===== src/rtl/fifo_sync_param.sv =====
// fifo_sync_param
// Parametrised synchronous FIFO with a registered read port, one-cycle
// write/read handshake flags, almost-full/almost-empty thresholds and a
// synchronous flush. Storage is a plain register array addressed by
// head/tail pointers; occupancy is tracked by an explicit counter so that
// full and empty are unambiguous when head == tail.

`timescale 1ns/1ps

module fifo_sync_param #(
  parameter int DATA_W     = 32,
  parameter int ADDR_W     = 5,
  parameter int AF_LVL     = 28,
  parameter int AE_LVL     = 4,
  parameter int CLEAR_DOUT = 1
) (
  input  logic              clk,
  input  logic              reset_n,
  input  logic              clear,
  input  logic              wr_en,
  input  logic [DATA_W-1:0] din,
  input  logic              rd_en,
  output logic [DATA_W-1:0] dout,
  output logic              full,
  output logic              empty,
  output logic              almost_full,
  output logic              almost_empty,
  output logic              wr_ack,
  output logic              wr_err,
  output logic              rd_ack,
  output logic              rd_err,
  output logic [ADDR_W:0]   data_count
);

  localparam int DEPTH = 1 << ADDR_W;

  // Thresholds sized to the counter so comparisons carry no width mismatch.
  localparam logic [ADDR_W:0] DEPTH_C = DEPTH[ADDR_W:0];
  localparam logic [ADDR_W:0] AF_C    = AF_LVL[ADDR_W:0];
  localparam logic [ADDR_W:0] AE_C    = AE_LVL[ADDR_W:0];

  // Outcome of the last request edge. The RW_ERR family covers every mix in
  // which at least one side of a simultaneous read+write was rejected.
  typedef enum logic [3:0] {
    ST_IDLE    = 4'd0,  // no request
    ST_WR      = 4'd1,  // write accepted
    ST_RD      = 4'd2,  // read accepted
    ST_RW      = 4'd3,  // write and read accepted
    ST_WR_ERR  = 4'd4,  // write rejected
    ST_RD_ERR  = 4'd5,  // read rejected
    ST_RW_ERR  = 4'd6,  // write and read rejected
    ST_RW_RERR = 4'd7,  // write accepted, read rejected
    ST_RW_WERR = 4'd8   // write rejected, read accepted
  } status_e;

  // Per-side request outcome used to build the next status.
  typedef enum logic [1:0] {
    REQ_NONE = 2'b00,
    REQ_ACK  = 2'b01,
    REQ_ERR  = 2'b10
  } req_e;

  logic [DATA_W-1:0] mem [DEPTH];

  logic [ADDR_W-1:0] head_q, head_d;
  logic [ADDR_W-1:0] tail_q, tail_d;
  logic [ADDR_W:0]   count_q, count_d;
  logic [DATA_W-1:0] dout_q, dout_d;
  status_e           status_q, status_d;

  logic rd_ok;
  logic wr_ok;
  req_e wr_res;
  req_e rd_res;

  // Accept/reject decision for this edge; clear suppresses both sides.
  always_comb begin
    // NOTE: combinational blocks use blocking '=' and give every output a
    // default first, so no path leaves a value unassigned and no latch forms.
    rd_ok = 1'b0;
    wr_ok = 1'b0;
    if (!clear) begin
      rd_ok = rd_en && (count_q != '0);
      // A full FIFO still accepts a write when a read frees a slot this edge.
      wr_ok = wr_en && ((count_q != DEPTH_C) || rd_ok);
    end
  end

  // Pointer, count and read-data next-state.
  always_comb begin
    head_d  = head_q;
    tail_d  = tail_q;
    count_d = count_q;
    dout_d  = (CLEAR_DOUT != 0) ? '0 : dout_q;

    if (clear) begin
      head_d  = '0;
      tail_d  = '0;
      count_d = '0;
      dout_d  = '0;
    end else begin
      if (rd_ok) begin
        dout_d = mem[head_q];
        head_d = head_q + ADDR_W'(1);
      end
      if (wr_ok) begin
        tail_d = tail_q + ADDR_W'(1);
      end
      // Simultaneous accepted read and write leave the count unchanged.
      unique case ({wr_ok, rd_ok})
        2'b10:   count_d = count_q + (ADDR_W+1)'(1);
        2'b01:   count_d = count_q - (ADDR_W+1)'(1);
        default: count_d = count_q;
      endcase
    end
  end

  // Classify each side of the request, then fold into a status code.
  always_comb begin
    wr_res   = REQ_NONE;
    rd_res   = REQ_NONE;
    status_d = ST_IDLE;

    if (!clear) begin
      if (wr_en) wr_res = wr_ok ? REQ_ACK : REQ_ERR;
      if (rd_en) rd_res = rd_ok ? REQ_ACK : REQ_ERR;
    end

    unique case ({wr_res, rd_res})
      {REQ_NONE, REQ_NONE}: status_d = ST_IDLE;
      {REQ_ACK,  REQ_NONE}: status_d = ST_WR;
      {REQ_NONE, REQ_ACK }: status_d = ST_RD;
      {REQ_ACK,  REQ_ACK }: status_d = ST_RW;
      {REQ_ERR,  REQ_NONE}: status_d = ST_WR_ERR;
      {REQ_NONE, REQ_ERR }: status_d = ST_RD_ERR;
      {REQ_ERR,  REQ_ERR }: status_d = ST_RW_ERR;
      {REQ_ACK,  REQ_ERR }: status_d = ST_RW_RERR;
      {REQ_ERR,  REQ_ACK }: status_d = ST_RW_WERR;
      default:              status_d = ST_IDLE;
    endcase
  end

  // Control state: pointers, count, read register and status.
  always_ff @(posedge clk or negedge reset_n) begin
    if (!reset_n) begin
      head_q   <= '0;
      tail_q   <= '0;
      count_q  <= '0;
      dout_q   <= '0;
      status_q <= ST_IDLE;
    end else begin
      // NOTE: sequential state uses non-blocking '<=' so every flop samples
      // pre-edge values; a full-FIFO read+write reads the old head entry.
      head_q   <= head_d;
      tail_q   <= tail_d;
      count_q  <= count_d;
      dout_q   <= dout_d;
      status_q <= status_d;
    end
  end

  // Storage write port.
  always_ff @(posedge clk) begin
    // NOTE: the array has no reset; the count guarantees an entry is written
    // before it can be read, and leaving it unreset lets it map onto RAM.
    if (wr_ok) begin
      mem[tail_q] <= din;
    end
  end

  // Handshake flags decoded from the registered status.
  always_comb begin
    wr_ack = 1'b0;
    wr_err = 1'b0;
    rd_ack = 1'b0;
    rd_err = 1'b0;
    unique case (status_q)
      ST_IDLE:    ;
      ST_WR:      wr_ack = 1'b1;
      ST_RD:      rd_ack = 1'b1;
      ST_RW:      begin wr_ack = 1'b1; rd_ack = 1'b1; end
      ST_WR_ERR:  wr_err = 1'b1;
      ST_RD_ERR:  rd_err = 1'b1;
      ST_RW_ERR:  begin wr_err = 1'b1; rd_err = 1'b1; end
      ST_RW_RERR: begin wr_ack = 1'b1; rd_err = 1'b1; end
      ST_RW_WERR: begin wr_err = 1'b1; rd_ack = 1'b1; end
      default:    ;
    endcase
  end

  // Occupancy status derived from the registered count.
  assign full         = (count_q == DEPTH_C);
  assign empty        = (count_q == '0);
  assign almost_full  = (count_q >= AF_C);
  assign almost_empty = (count_q <= AE_C);
  assign data_count   = count_q;
  assign dout         = dout_q;

endmodule


===== config.mk =====
export PLATFORM = asap7
export DESIGN_NAME = fifo_sync_param
export DESIGN_NICKNAME = d
export VERILOG_FILES = /design/src/rtl/fifo_sync_param.sv
export SDC_FILE = /design/constraint.sdc
export NUM_CORES = 1
export LEC_CHECK = 0
export BUFFER_PORTS_ARGS = -buffer_cell BUFx4_ASAP7_75t_R
export CORE_UTILIZATION = 50
export CORNER = BC
export CTS_BUF_LIST = BUFx2_ASAP7_75t_R BUFx4_ASAP7_75t_R BUFx8_ASAP7_75t_R
export DETAILED_ROUTE_END_ITERATION = 16
export PLACE_DENSITY = 0.82
export SYNTH_ARGS = -nofsm -noshare
export SYNTH_HDL_FRONTEND = slang
export SYNTH_SLANG_ARGS = --single-unit

===== constraint.sdc =====
# times in ps, capacitances in fF
create_clock -name clk -period 260 [get_ports clk]
set_clock_uncertainty 5 [all_clocks]
set_input_delay 26 -clock clk [delete_from_list [all_inputs] [get_ports clk]]
set_output_delay 26 -clock clk [all_outputs]
set_load 10 [all_outputs]

===== asap7_excerpts/config.mk =====
# Some lines of asap7/config.mk
# A value set with ?= is a default, which the design's own settings replace.
export DONT_USE_CELLS          = *x1p*_ASAP7* *xp*_ASAP7*
export DONT_USE_CELLS          += SDF* ICG*
export MIN_ROUTING_LAYER       ?= M2
export MIN_CLK_ROUTING_LAYER   ?= M4
export MAX_ROUTING_LAYER       ?= M7

===== asap7_excerpts/tech.lef =====
# Some lines of asap7/lef/asap7_tech_1x_201209.lef
LAYER M2
  TYPE ROUTING ;
  DIRECTION HORIZONTAL ;
  WIDTH 0.018 ;
  PITCH 0.045 0.036 ;
END M2
LAYER M3
  TYPE ROUTING ;
  DIRECTION VERTICAL ;
  PITCH 0.036 ;
  WIDTH 0.018 ;
END M3
LAYER M4
  TYPE ROUTING ;
  DIRECTION HORIZONTAL ;
  PITCH 0.048 ;
  WIDTH 0.024 ;
END M4
LAYER M5
  TYPE ROUTING ;
  DIRECTION VERTICAL ;
  PITCH 0.048 ;
  WIDTH 0.024 ;
END M5
LAYER M6
  TYPE ROUTING ;
  DIRECTION HORIZONTAL ;
  PITCH 0.064 ;
  WIDTH 0.032 ;
END M6
LAYER M7
  TYPE ROUTING ;
  DIRECTION VERTICAL ;
  PITCH 0.064 ;
  WIDTH 0.032 ;
  TYPE ROUTING ;
  DIRECTION VERTICAL ;
END M7
# Some lines of asap7/lef/asap7sc7p5t_28_R_1x_220121a.lef
SITE asap7sc7p5t
  CLASS CORE ;
  SIZE 0.054 BY 0.270 ;
END asap7sc7p5t

===== asap7_excerpts/setRC.tcl =====
# Some lines of asap7/setRC.tcl
# kohm/um and fF/um, for estimates until the routed wires are extracted.
set_layer_rc -layer M2 -resistance 4.62311E-02 -capacitance 1.84542E-01
set_layer_rc -layer M3 -resistance 3.63251E-02 -capacitance 1.53955E-01
set_layer_rc -layer M4 -resistance 2.03083E-02 -capacitance 1.89434E-01
set_layer_rc -layer M5 -resistance 1.93005E-02 -capacitance 1.71593E-01
set_layer_rc -layer M6 -resistance 1.18619E-02 -capacitance 1.76146E-01
set_layer_rc -layer M7 -resistance 1.25311E-02 -capacitance 1.47030E-01
set_wire_rc -signal -resistance 3.23151E-02 -capacitance 1.73323E-01
set_wire_rc -clock -resistance 5.13971E-02 -capacitance 1.44549E-01

===== asap7_excerpts/cells.lib =====
/* An excerpt, not the whole library; the values are those that the flow read. Cells: for some kinds
   of gate, the type with the most instances after synthesis of run 1. It also covers part of the
   worst setup path after synthesis of run 1. Delay tables are given for some arcs of that path, cut
   to the rows and columns near its slews and loads. Of an arc's conditions, only those that set its
   delay on the path are kept. All files have the units and conditions of the first. Other cells,
   attributes and tables are omitted. */
/* asap7/lib/NLDM/asap7sc7p5t_OA_RVT_FF_nldm_211120.lib.gz */
library (asap7sc7p5t_OA_RVT_FF_nldm_211120) {
  delay_model : table_lookup;
  capacitive_load_unit (1,ff);
  leakage_power_unit : "1pW";
  time_unit : "1ps";
  voltage_unit : "1V";
  nom_temperature : 0;
  nom_voltage : 0.77;
  operating_conditions (PVT_0P77V_0C) {
    process : 1;
    temperature : 0;
    voltage : 0.77;
  }
  lu_table_template (delay_template_7x7_x1) {
    variable_1 : input_net_transition;
    variable_2 : total_output_net_capacitance;
  }
  cell (OAI21x1_ASAP7_75t_R) {
    area : 0.11664;
    pin (Y) {
      direction : output;
      function : "(!A1 * !A2) + (!B)";
      timing () {
        related_pin : "B";
        timing_sense : negative_unate;
        timing_type : combinational;
        when : "(!A1 * A2)";
        cell_rise (delay_template_7x7_x1) {
          index_1 ("5, 10, 20, 40");
          index_2 ("0.72, 1.44");
          values ( \
            "4.5153, 5.54415", \
            "5.77036, 7.0775", \
            "7.50921, 9.28714", \
            "9.86958, 12.2873" \
          );
        }
      }
    }
    pin (A1) {
      direction : input;
      capacitance : 1.23921;
      rise_capacitance : 1.23921;
      fall_capacitance : 1.22492;
    }
    pin (A2) {
      direction : input;
      capacitance : 1.07892;
      rise_capacitance : 1.07761;
      fall_capacitance : 1.07892;
    }
    pin (B) {
      direction : input;
      capacitance : 1.37889;
      rise_capacitance : 1.37827;
      fall_capacitance : 1.37889;
    }
  }
}
/* asap7/lib/NLDM/asap7sc7p5t_SIMPLE_RVT_FF_nldm_211120.lib.gz */
library (asap7sc7p5t_SIMPLE_RVT_FF_nldm_250407) {
  lu_table_template (delay_template_7x7) {
    variable_1 : input_net_transition;
    variable_2 : total_output_net_capacitance;
  }
  cell (AND2x2_ASAP7_75t_R) {
    area : 0.08748;
    pin (Y) {
      direction : output;
      function : "(A * B)";
      timing () {
        related_pin : "A";
        timing_sense : positive_unate;
        timing_type : combinational;
        cell_rise (delay_template_7x7) {
          index_1 ("10, 20, 40, 80");
          index_2 ("5.76, 11.52, 23.04, 46.08");
          values ( \
            "22.4705, 30.3905, 45.7243, 76.1816", \
            "24.2429, 32.1739, 47.51, 77.9639", \
            "26.8813, 34.9042, 50.2666, 80.7151", \
            "30.4172, 38.4643, 53.8928, 84.4278" \
          );
        }
      }
    }
    pin (A) {
      direction : input;
      capacitance : 0.565527;
      rise_capacitance : 0.565527;
      fall_capacitance : 0.554236;
    }
    pin (B) {
      direction : input;
      capacitance : 0.577011;
      rise_capacitance : 0.576139;
      fall_capacitance : 0.577011;
    }
  }
  cell (FAx1_ASAP7_75t_R) {
    area : 0.20412;
    pin (CON) {
      direction : output;
      function : "(!A * !B) + (!A * !CI) + (!B * !CI)";
      timing () {
        related_pin : "CI";
        timing_sense : negative_unate;
        timing_type : combinational;
        when : "(!A * B)";
        cell_rise (delay_template_7x7) {
          index_1 ("20, 40");
          index_2 ("2.88, 5.76, 11.52");
          values ( \
            "29.5052, 44.5427, 74.3594", \
            "35.8551, 50.8996, 80.7694" \
          );
        }
      }
    }
    pin (SN) {
      direction : output;
      function : "(A * B * !CI) + (A * !B * CI) + (!A * B * CI) + (!A * !B * !CI)";
    }
    pin (A) {
      direction : input;
      capacitance : 2.04328;
      rise_capacitance : 2.04328;
      fall_capacitance : 2.0414;
    }
    pin (B) {
      direction : input;
      capacitance : 2.24198;
      rise_capacitance : 2.23871;
      fall_capacitance : 2.24198;
    }
    pin (CI) {
      direction : input;
      capacitance : 1.65129;
      rise_capacitance : 1.64904;
      fall_capacitance : 1.65129;
    }
  }
  cell (NAND2x1_ASAP7_75t_R) {
    area : 0.08748;
    cell_leakage_power : 73.0228;
    leakage_power () {
      value : 73.0228;
    }
    pin (Y) {
      direction : output;
      function : "(!A) + (!B)";
    }
    pin (A) {
      direction : input;
      capacitance : 1.07898;
      rise_capacitance : 1.07898;
      fall_capacitance : 1.04531;
    }
    pin (B) {
      direction : input;
      capacitance : 1.08055;
      rise_capacitance : 1.07894;
      fall_capacitance : 1.08055;
    }
  }
  cell (NOR2x1_ASAP7_75t_R) {
    area : 0.08748;
    cell_leakage_power : 45.8729;
    leakage_power () {
      value : 45.8729;
    }
    pin (Y) {
      direction : output;
      function : "(!A * !B)";
    }
    pin (A) {
      direction : input;
      capacitance : 1.08944;
      rise_capacitance : 1.05275;
      fall_capacitance : 1.08944;
    }
    pin (B) {
      direction : input;
      capacitance : 1.10419;
      rise_capacitance : 1.10419;
      fall_capacitance : 1.10223;
    }
  }
  cell (OR5x1_ASAP7_75t_R) {
    area : 0.11664;
    pin (Y) {
      direction : output;
      function : "(A) + (B) + (C) + (D) + (E)";
      timing () {
        related_pin : "C";
        timing_sense : positive_unate;
        timing_type : combinational;
        cell_fall (delay_template_7x7) {
          index_1 ("5, 10, 20, 40");
          index_2 ("0.72, 1.44, 2.88");
          values ( \
            "29.7342, 32.9143, 38.0693", \
            "30.6795, 33.8577, 39.0094", \
            "32.4741, 35.6496, 40.7989", \
            "35.7405, 38.9704, 44.1566" \
          );
        }
      }
    }
    pin (A) {
      direction : input;
      capacitance : 0.56734;
      rise_capacitance : 0.56734;
      fall_capacitance : 0.565436;
    }
    pin (B) {
      direction : input;
      capacitance : 0.522478;
      rise_capacitance : 0.511084;
      fall_capacitance : 0.522478;
    }
    pin (C) {
      direction : input;
      capacitance : 0.520474;
      rise_capacitance : 0.508527;
      fall_capacitance : 0.520474;
    }
    pin (D) {
      direction : input;
      capacitance : 0.52088;
      rise_capacitance : 0.508005;
      fall_capacitance : 0.52088;
    }
    pin (E) {
      direction : input;
      capacitance : 0.561649;
      rise_capacitance : 0.547954;
      fall_capacitance : 0.561649;
    }
  }
}
/* asap7/lib/NLDM/asap7sc7p5t_SEQ_RVT_FF_nldm_220123.lib */
library (asap7sc7p5t_SEQ_RVT_FF_nldm_220123) {
  cell (DFFHQNx1_ASAP7_75t_R) {
    area : 0.2916;
    leakage_power () {
      value : 150.698;
    }
    pin (QN) {
      direction : output;
      function : "IQN";
    }
    pin (CLK) {
      direction : input;
      capacitance : 0.52201;
      rise_capacitance : 0.517449;
      fall_capacitance : 0.52201;
    }
    pin (D) {
      direction : input;
      capacitance : 0.62135;
      rise_capacitance : 0.62135;
      fall_capacitance : 0.619256;
    }
    ff (IQN,IQNN) {
      clocked_on : "CLK";
      next_state : "!D";
    }
  }
}

== The excerpt's cells in the synthesized netlist of run 1 ==
{| class="wikitable"
|+ Instances and area
! cell type !! count !! area of all instances (µm²)
|-
| DFFHQNx1 || 1024 || 298.598
|-
| NAND2x1 || 948 || 82.931
|-
| NOR2x1 || 904 || 79.082
|-
| AND2x2 || 35 || 3.062
|-
| OR5x1 || 7 || 0.816
|-
| OAI21x1 || 5 || 0.583
|-
| FAx1 || 1 || 0.204
|-
| types not in the excerpt (33) || 2527 || 248.851
|-
| all cells || 5451 || 714.128
|}

== Slew, load and delay along the worst setup path after synthesis of run 1 ==
No wires, ideal clock.

* Path kind: register to register
* Clock arrival at the launching flip-flop: 0.0 ps

{| class="wikitable"
|+ Arcs
! cell type !! arc !! transitions !! input slew (ps) !! output load (fF) !! cell delay (ps) !! arrival at the output (ps)
|-
| DFFASRHQNx1 || CLK -> QN || rise -> rise || 0.0 || 5.61 || 54.0 || 54.0
|-
| AND4x2 || D -> Y || rise -> rise || 43.0 || 4.34 || 35.8 || 89.8
|-
| AND2x2 || A -> Y || rise -> rise || 21.3 || 11.56 || 32.4 || 122.2
|-
| NOR2x1 || A -> Y || rise -> fall || 37.9 || 4.15 || 24.8 || 147.0
|-
| FAx1 || CI -> CON || fall -> rise || 30.4 || 3.67 || 36.9 || 184.0
|-
| INVx1 || A -> Y || rise -> fall || 59.5 || 1.17 || 13.1 || 197.1
|-
| OR5x1 || C -> Y || fall -> fall || 17.3 || 0.63 || 31.6 || 228.7
|-
| OA21x2 || B -> Y || fall -> fall || 11.6 || 1.61 || 14.9 || 243.6
|-
| OR3x1 || B -> Y || fall -> fall || 9.0 || 1.38 || 22.4 || 266.0
|-
| OAI21x1 || B -> Y || fall -> rise || 12.9 || 0.62 || 6.1 || 272.1
|}

* Data arrival time: 272.1 ps
* Data required time: 239.9 ps
* Setup slack: -32.2 ps

==> results of run 1 <==
-- repair_timing --
item	in CTS	in global routing
resized for setup	3	13
pin swaps	0	14
cloned	0	1
hold endpoints to repair	1093	0
setup buffers	8	12
setup endpoints to repair	34	110
hold buffers	97	0
-- critical path, delay by kind of cell, from the launching register on --
kind / cells / cell delay, ps
and+or+nand+nor: 4 / 120
AOI/OAI and AO/OA: 1 / 19
DFF: 1 / 46
buffers and inverters: 3 / 47
-- layout make-up --
type                    count  share of cell area (%)
multi-input cells        3587                    44.2
flip-flops and latches   1075                    41.4
repair buffers            530                    7.43
clock buffers             193                    3.68
inverters                 270                    1.56
well taps                 348                    1.32
tie cells                  51                   0.291
clock inverters            16                   0.142
-- metrics by stage --
step | cells | worst slack, ps | instance area [um2] | hold WS [ps] | setup TNS [ps]
floorplan | 5501 | -12.6 | 716 | 4.10 | -1664
global placement | 5743 | -4.80 | 728 | 36.0 | -42.2
detailed placement | 5743 | -6.39 | 728 | 36.0 | -80.5
CTS | 6057 | 0.164 | 765 | 0.0301 | 0
global route | 6070 | -5.76 | 768 | 0.437 | -83.5
finish | 6070 | -1.87 | 768 | 9.77 | -7.85
-- layout by cell type (no fill, tap or decap), drive strengths merged, types with 15 or more instances in the layout --
cell          n
AND2         35
AND3         20
AND4         15
AO21        955
AO22         15
AO33        148
BUF         723
DFFASRHQN    51
DFFHQN     1024
INV         286
NAND2       948
NOR2        907
OA21        187
OA211       217
OA33         24
OR3          60
TIEHI        51
-- routing by layer --
metal / track usage, % / wire length [um] / part of all wire (%)
M7: 0 / 0 / 0
M2: 29.5 / 5680 / 34
M4: 3.35 / 2540 / 15
M5: 1.90 / 299 / 1.8
M6: 0 / 6 / 0.036
M3: 25.0 / 8040 / 49
-- report_power, final --
group	total (uW)	switching (uW)	internal, uW
logic	4850	2630	2220
clock network	4920	2230	2690
registers	7160	351	6810
total	16900	5210	11700
-- logic make-up after synthesis --
kind of cell	after synthesis	synth area share [%]
buffers and inverters	788	8.11
xor gates and xnor gates	4	0.0898
DFF	1075	44.5
adders and majority gates	1	0.0286
and+or+nand+nor	2004	24.7
other	1	0.00612
AOI/OAI and AO/OA	1578	22.6
-- registers in the layout (all words and copies together) (netlist names) --
| signal | cells |
|---|---|
| mem | 1024 |
| status_q | 3 |
| tail_q | 5 |
| data_count | 6 |
| dout | 32 |
| head_q | 5 |
-- worst max path at each step --
| stage | slack (ps) | cells past startpoint | from | endpoint |
|---|---|---|---|---|
| after floorplan | -13 | 9 | data_count[0] | data_count[4] |
| after global placement | -5 | 7 | data_count[2] | mem[23][14] |
| after detailed placement | -6 | 7 | data_count[2] | mem[23][19] |
| after CTS | 0.2 | 7 | data_count[4] | mem[1][21] |
| after global routing | -6 | 8 | data_count[0] | mem[1][8] |
| final | -2 | 8 | data_count[0] | mem[5][15] |
==> run_results.csv, run 1 <==
group,metric,value,unit
setup_path,critPathArrivalTime,328,ps
synthesis,synth_common_cells,"DFFHQNx1, NAND2x1, NOR2x1, AO21x1, BUFx2",
worst_hold_path,min_from,"din[20]",
die,ios,83,
detailed_routing,ant_nets,0,
cells_and_area,final_core_util,54.2,%
synthesis,synthMostInstantiatedCell,"DFFHQNx1",
die,coreArea,1420,um2
setup_path,rrSetupSlack,-2,ps
timing,relSlewSlack,31.6,%
setup_path,max_stage_delay,46,ps
synthesis,yosys.cell_types.count,40,
global_route,grt_max_degree,57,
detailed_routing,drt_iter0_drc,1470,
timing,fmax,3820,MHz
cells_and_area,drive_gt1_share,26.9,%
cells_and_area,syn_to_final_growth,7.51,%
clock_network,htreeDepth,3,
setup_path,reg2reg_to,"mem[5][15]",
synthesis,synth_flop_cell,"DFFHQNx1",
timing,finalCritPeriodShare,101,%
setup_path,rr_worst_depth,8,
setup_path,crit_slowest_cell,"DFFASRHQNx1",
setup_path,cp_cell_sequence,"BUFx3, INVx2, OR5x1, AND4x2, AND4x2, BUFx12f, NOR2x1, AO21x2",
pwr,cellPowerDensity,22100,nW/um2
die,die_h,39.8,um
detailed_routing,via_count,49500,
status,violations,"negative setup slack",
synthesis,synth_top_cell_by_area,"DFFHQNx1",
setup_path,cp.required,326,ps
global_route,grt_pass1_wl,24.6,mm
die,die_x,39.8,um
job,cap_viol_max_count,0,
timing,hold_viol,0,
setup_path,crit_path_frequent_cell,"AND4x2",
placement,hpwl,10.9,mm
worst_hold_path,min_delay_path_depth,5,
global_route,overflow,0,
detailed_routing,via_per_inst,8.15,
global_route,grt_pass1_vias,43800,
clock_network,cts-root-buf,"BUFx8",
setup_path,startpoint_type,"register",
synthesis,synthTopCellsByArea,"DFFHQNx1, NAND2x1, NOR2x1, AO21x1, BUFx2",
synthesis,ys_ff_latch,1075,
pwr,leakage,0.530,uW
clock_network,cts_buffer_depth,3,
synthesis,syn_avg_cell_area,0.131,um2
clock_network,cts-buffers-inserted,117,
cells_and_area,antenna_cells,0,
die,initial_core_util,50.4,%
die,die_area,1580,um2
detailed_routing,wl,16.6,mm
timing,maxSlewViolCount,0,
timing,tightest_slew,219,ps
cells_and_area,nFillCells,6496,
clock_network,path_clk_slew,12,ps
setup_path,worstPathMaxFanout,31,
detailed_routing,detail_route.wl_per_cell,2.73,um
pwr,power,16900,uW
detailed_routing,drc_errors,0,
clock_network,cts_sinks,1075,
pwr,peakVddDrop,0.00886,V
synthesis,synth_top_area_share,41.8,%
status,status,"finished with violations",
synthesis,ys_async_sr_fraction,4.74,%
worst_hold_path,hold_end,"mem[23][20]",
cells_and_area,multi_input_area,339,um2
clock_network,clk_latency,79,ps
placement,gp_congestion,0.584,
synthesis,syn-cell-area,714,um2
global_route,grtUsageTotal,12.3,%
die,rows,139,
synthesis,synthCells,5451,
synthesis,yosysWarnings,1,
worst_hold_path,hp-class,"primary input to register",
placement,io_buffer_count,82,
detailed_routing,dr.pass1.iters,6,
clock_network,cts_tree,"built",
cells_and_area,ff_latch_area,318,um2
cells_and_area,layout.nets,5670,
timing,setup_ws,-1.87,ps
setup_path,r2r_start,"data_count[0]",
setup_path,setup.worst_path.class,"register to register",
setup_path,end_kind,"register",
synthesis,yosysSeqAreaShare,44.5,%
timing,finalSetupViolations,9,
timing,rsz0062_at_grt,"true",
timing,min_period,262,ps
Note: power is estimated with default switching activity, not from simulation.
==> run 2, diff against run 1 <==
Settings changed: SKIP_LAST_GASP set to 1.
==> run 2 against run 1 <==
- the run still ends with negative setup slack unresolved
- maximum frequency decreased by 1.6%
- worst hold slack improved by 0.40 ps
- core utilization about the same
- combinational power about the same
- global-route usage unchanged
- final cell count unchanged
- critical path depth decreased by 2
- flip-flop and latch count unchanged
- register-to-register slack got worse by 4 ps
- non-clock buffer count unchanged
- critical path type unchanged
- critical endpoint is now mem[19][12]
==> run_results.csv, run 2 (synthesis results as in run 1) <==
group,metric,value,unit
status,status,"finished with violations",
status,violations,"negative setup slack",
global_route,grt_pass1_vias,43800,
detailed_routing,detail_route.wl_per_cell,2.73,um
timing,rsz0062_at_grt,"true",
pwr,switching_power,5210,uW
pwr,swShare,30.8,%
setup_path,setup.worst_path.class,"register to register",
clock_network,path_clk_slew,12,ps
die,die_x,39.8,um
clock_network,cts_tree,"built",
placement,hpwl,10.9,mm
detailed_routing,wl,16.6,mm
cells_and_area,antenna_cells,0,
timing,tightest_slew,210,ps
detailed_routing,drt_iter0_drc,1476,
die,coreArea,1420,um2
die,rows,139,
pwr,pwr-share-clk,29.0,%
cells_and_area,drive_gt1_share,26.9,%
global_route,grtUsageTotal,12.3,%
setup_path,cp.required,322,ps
pwr,leakage,0.529,uW
setup_path,end_kind,"register",
clock_network,clk_latency,79,ps
global_route,grt_pass1_wl,24.6,mm
timing,finalSetupViolations,22,
detailed_routing,via_per_inst,8.12,
cells_and_area,top_register,"mem",
timing,relSlewSlack,34.5,%
detailed_routing,via_count,49300,
die,die_area,1580,um2
setup_path,startpoint_type,"register",
cells_and_area,syn_to_final_growth,7.47,%
worst_hold_path,hp-class,"primary input to register",
global_route,grt_max_degree,57,
timing,setup_ws,-6.10,ps
placement,io_buffer_count,82,
timing,hold_viol,0,
timing,maxSlewViolCount,0,
worst_hold_path,min_from,"din[20]",
clock_network,cts_buffer_depth,3,
job,cap_viol_max_count,0,
cells_and_area,layout_commonest_cell,"DFFHQNx1",
die,initial_core_util,50.4,%
clock_network,cts_sinks,1075,
cells_and_area,final-instance-count-excl-fill,6070,
cells_and_area,nFillCells,6500,
detailed_routing,drc_errors,0,
clock_network,cts-buffers-inserted,117,
clock_network,cts-root-buf,"BUFx8",
placement,gp_congestion,0.584,
pwr,seq_power_share,42.3,%
timing,finalCritPeriodShare,102,%
pwr,power.internal,11700,uW
global_route,overflow,0,
timing,setup_tns,-50.4,ps
setup_path,crit_path_start,"tail_q[4]",
detailed_routing,dr.pass1.iters,4,
setup_path,critPathArrivalTime,328,ps
timing,fmax,3760,MHz
detailed_routing,ant_nets,0,
die,ios,83,
pwr,pwr-share-comb,28.7,%
cells_and_area,final_cell_mix,"DFFHQNx1, NAND2x1, NOR2x1",
setup_path,worstPathMaxFanout,42,
placement,dpl.cell_count,5743,
clock_network,htreeDepth,3,
setup_path,r2r_start,"tail_q[4]",
pwr,cellPowerDensity,22100,nW/um2
die,die_h,39.8,um
pwr,peakVddDrop,0.00886,V
placement,pre_cts_ws,-6.39,ps
cells_and_area,layout.nets,5670,
cells_and_area,largest_reg_flops,1024,
timing,min_period,266,ps
## run 2: changes by cell type in the layout (fill, tap and decap cells not counted)
cell / change
BUFx12f: -2
BUFx4f: -2
BUFx6f: +2
BUFx3: +1
BUFx4: +1
## run 2: cell type report
cell class | instances | area, um2 | area share [%]
inverter | 270 | 12.0 | 1.56
clock inverter | 16 | 1.09 | 0.142
clock buffer | 193 | 28.3 | 3.68
tie | 51 | 2.23 | 0.291
tap | 348 | 10.1 | 1.32
timing repair buffer | 530 | 56.8 | 7.40
sequential | 1075 | 318 | 41.4
multi-input combinational | 3587 | 339 | 44.2
## run 2: path summary, 6_finish.rpt
kind                                  to  slack [ps]  depth (start not counted)
setup reg to reg             mem[19][12]          -6                          6
max in group asynchronous       dout[17]         165                          6
min in group asynchronous  data_count[4]          17                          7
setup / recovery             mem[19][12]          -6                          6
hold reg to reg               mem[3][11]          41                          2
hold / removal               mem[23][20]          10                          5
## run 2: timing repair
action	in CTS	in global routing
cloned	0	1
setup buffers	8	12
pin swaps	0	11
gates resized for setup	3	9
setup endpoints to repair	34	110
hold buffers	97	0
hold endpoints to repair	1093	0
## run 2: metrics by stage
stage	utilization (%)	instance area (um2)	hold slack (ps)	total power, uW
final	54.2	767	10.2	16900
after global routing	54.2	767	0.437	17300
after CTS	54.0	765	0.0301	16900
after detailed placement	51.4	728	36.0	12100
after global placement	51.4	728	36.0	12000
after floorplan	-	716	4.10	11200
## run 2: per-layer routing
metal  track usage (%)  vias to the layer above  wire length (um)
M1                   -                    18500                 -
M2                29.5                    26900              5660
M3                25.0                     3588              8050
M4                3.35                      313              2550
M5                1.90                        0               298
M6                   0                        0                 0
M7                   0                        -                 0
## run 2: power groups by stage
stage / registers, uW / logic, uW / clock network (uW)
after floorplan: 7310 / 3930 / 0
after global placement: 7360 / 4680 / 0
after detailed placement: 7370 / 4700 / 0
after CTS: 7160 / 4790 / 4920
after global routing: 7180 / 4990 / 5120
final: 7160 / 4850 / 4920
## run 2: critical path, stage by stage, from the launching register on
cell and delay (ps):
DFFASRHQNx1 58, INVx1 24, NAND2x1 17, OR5x2 52
BUFx24 27, NAND2x1 21, OA21x2 18
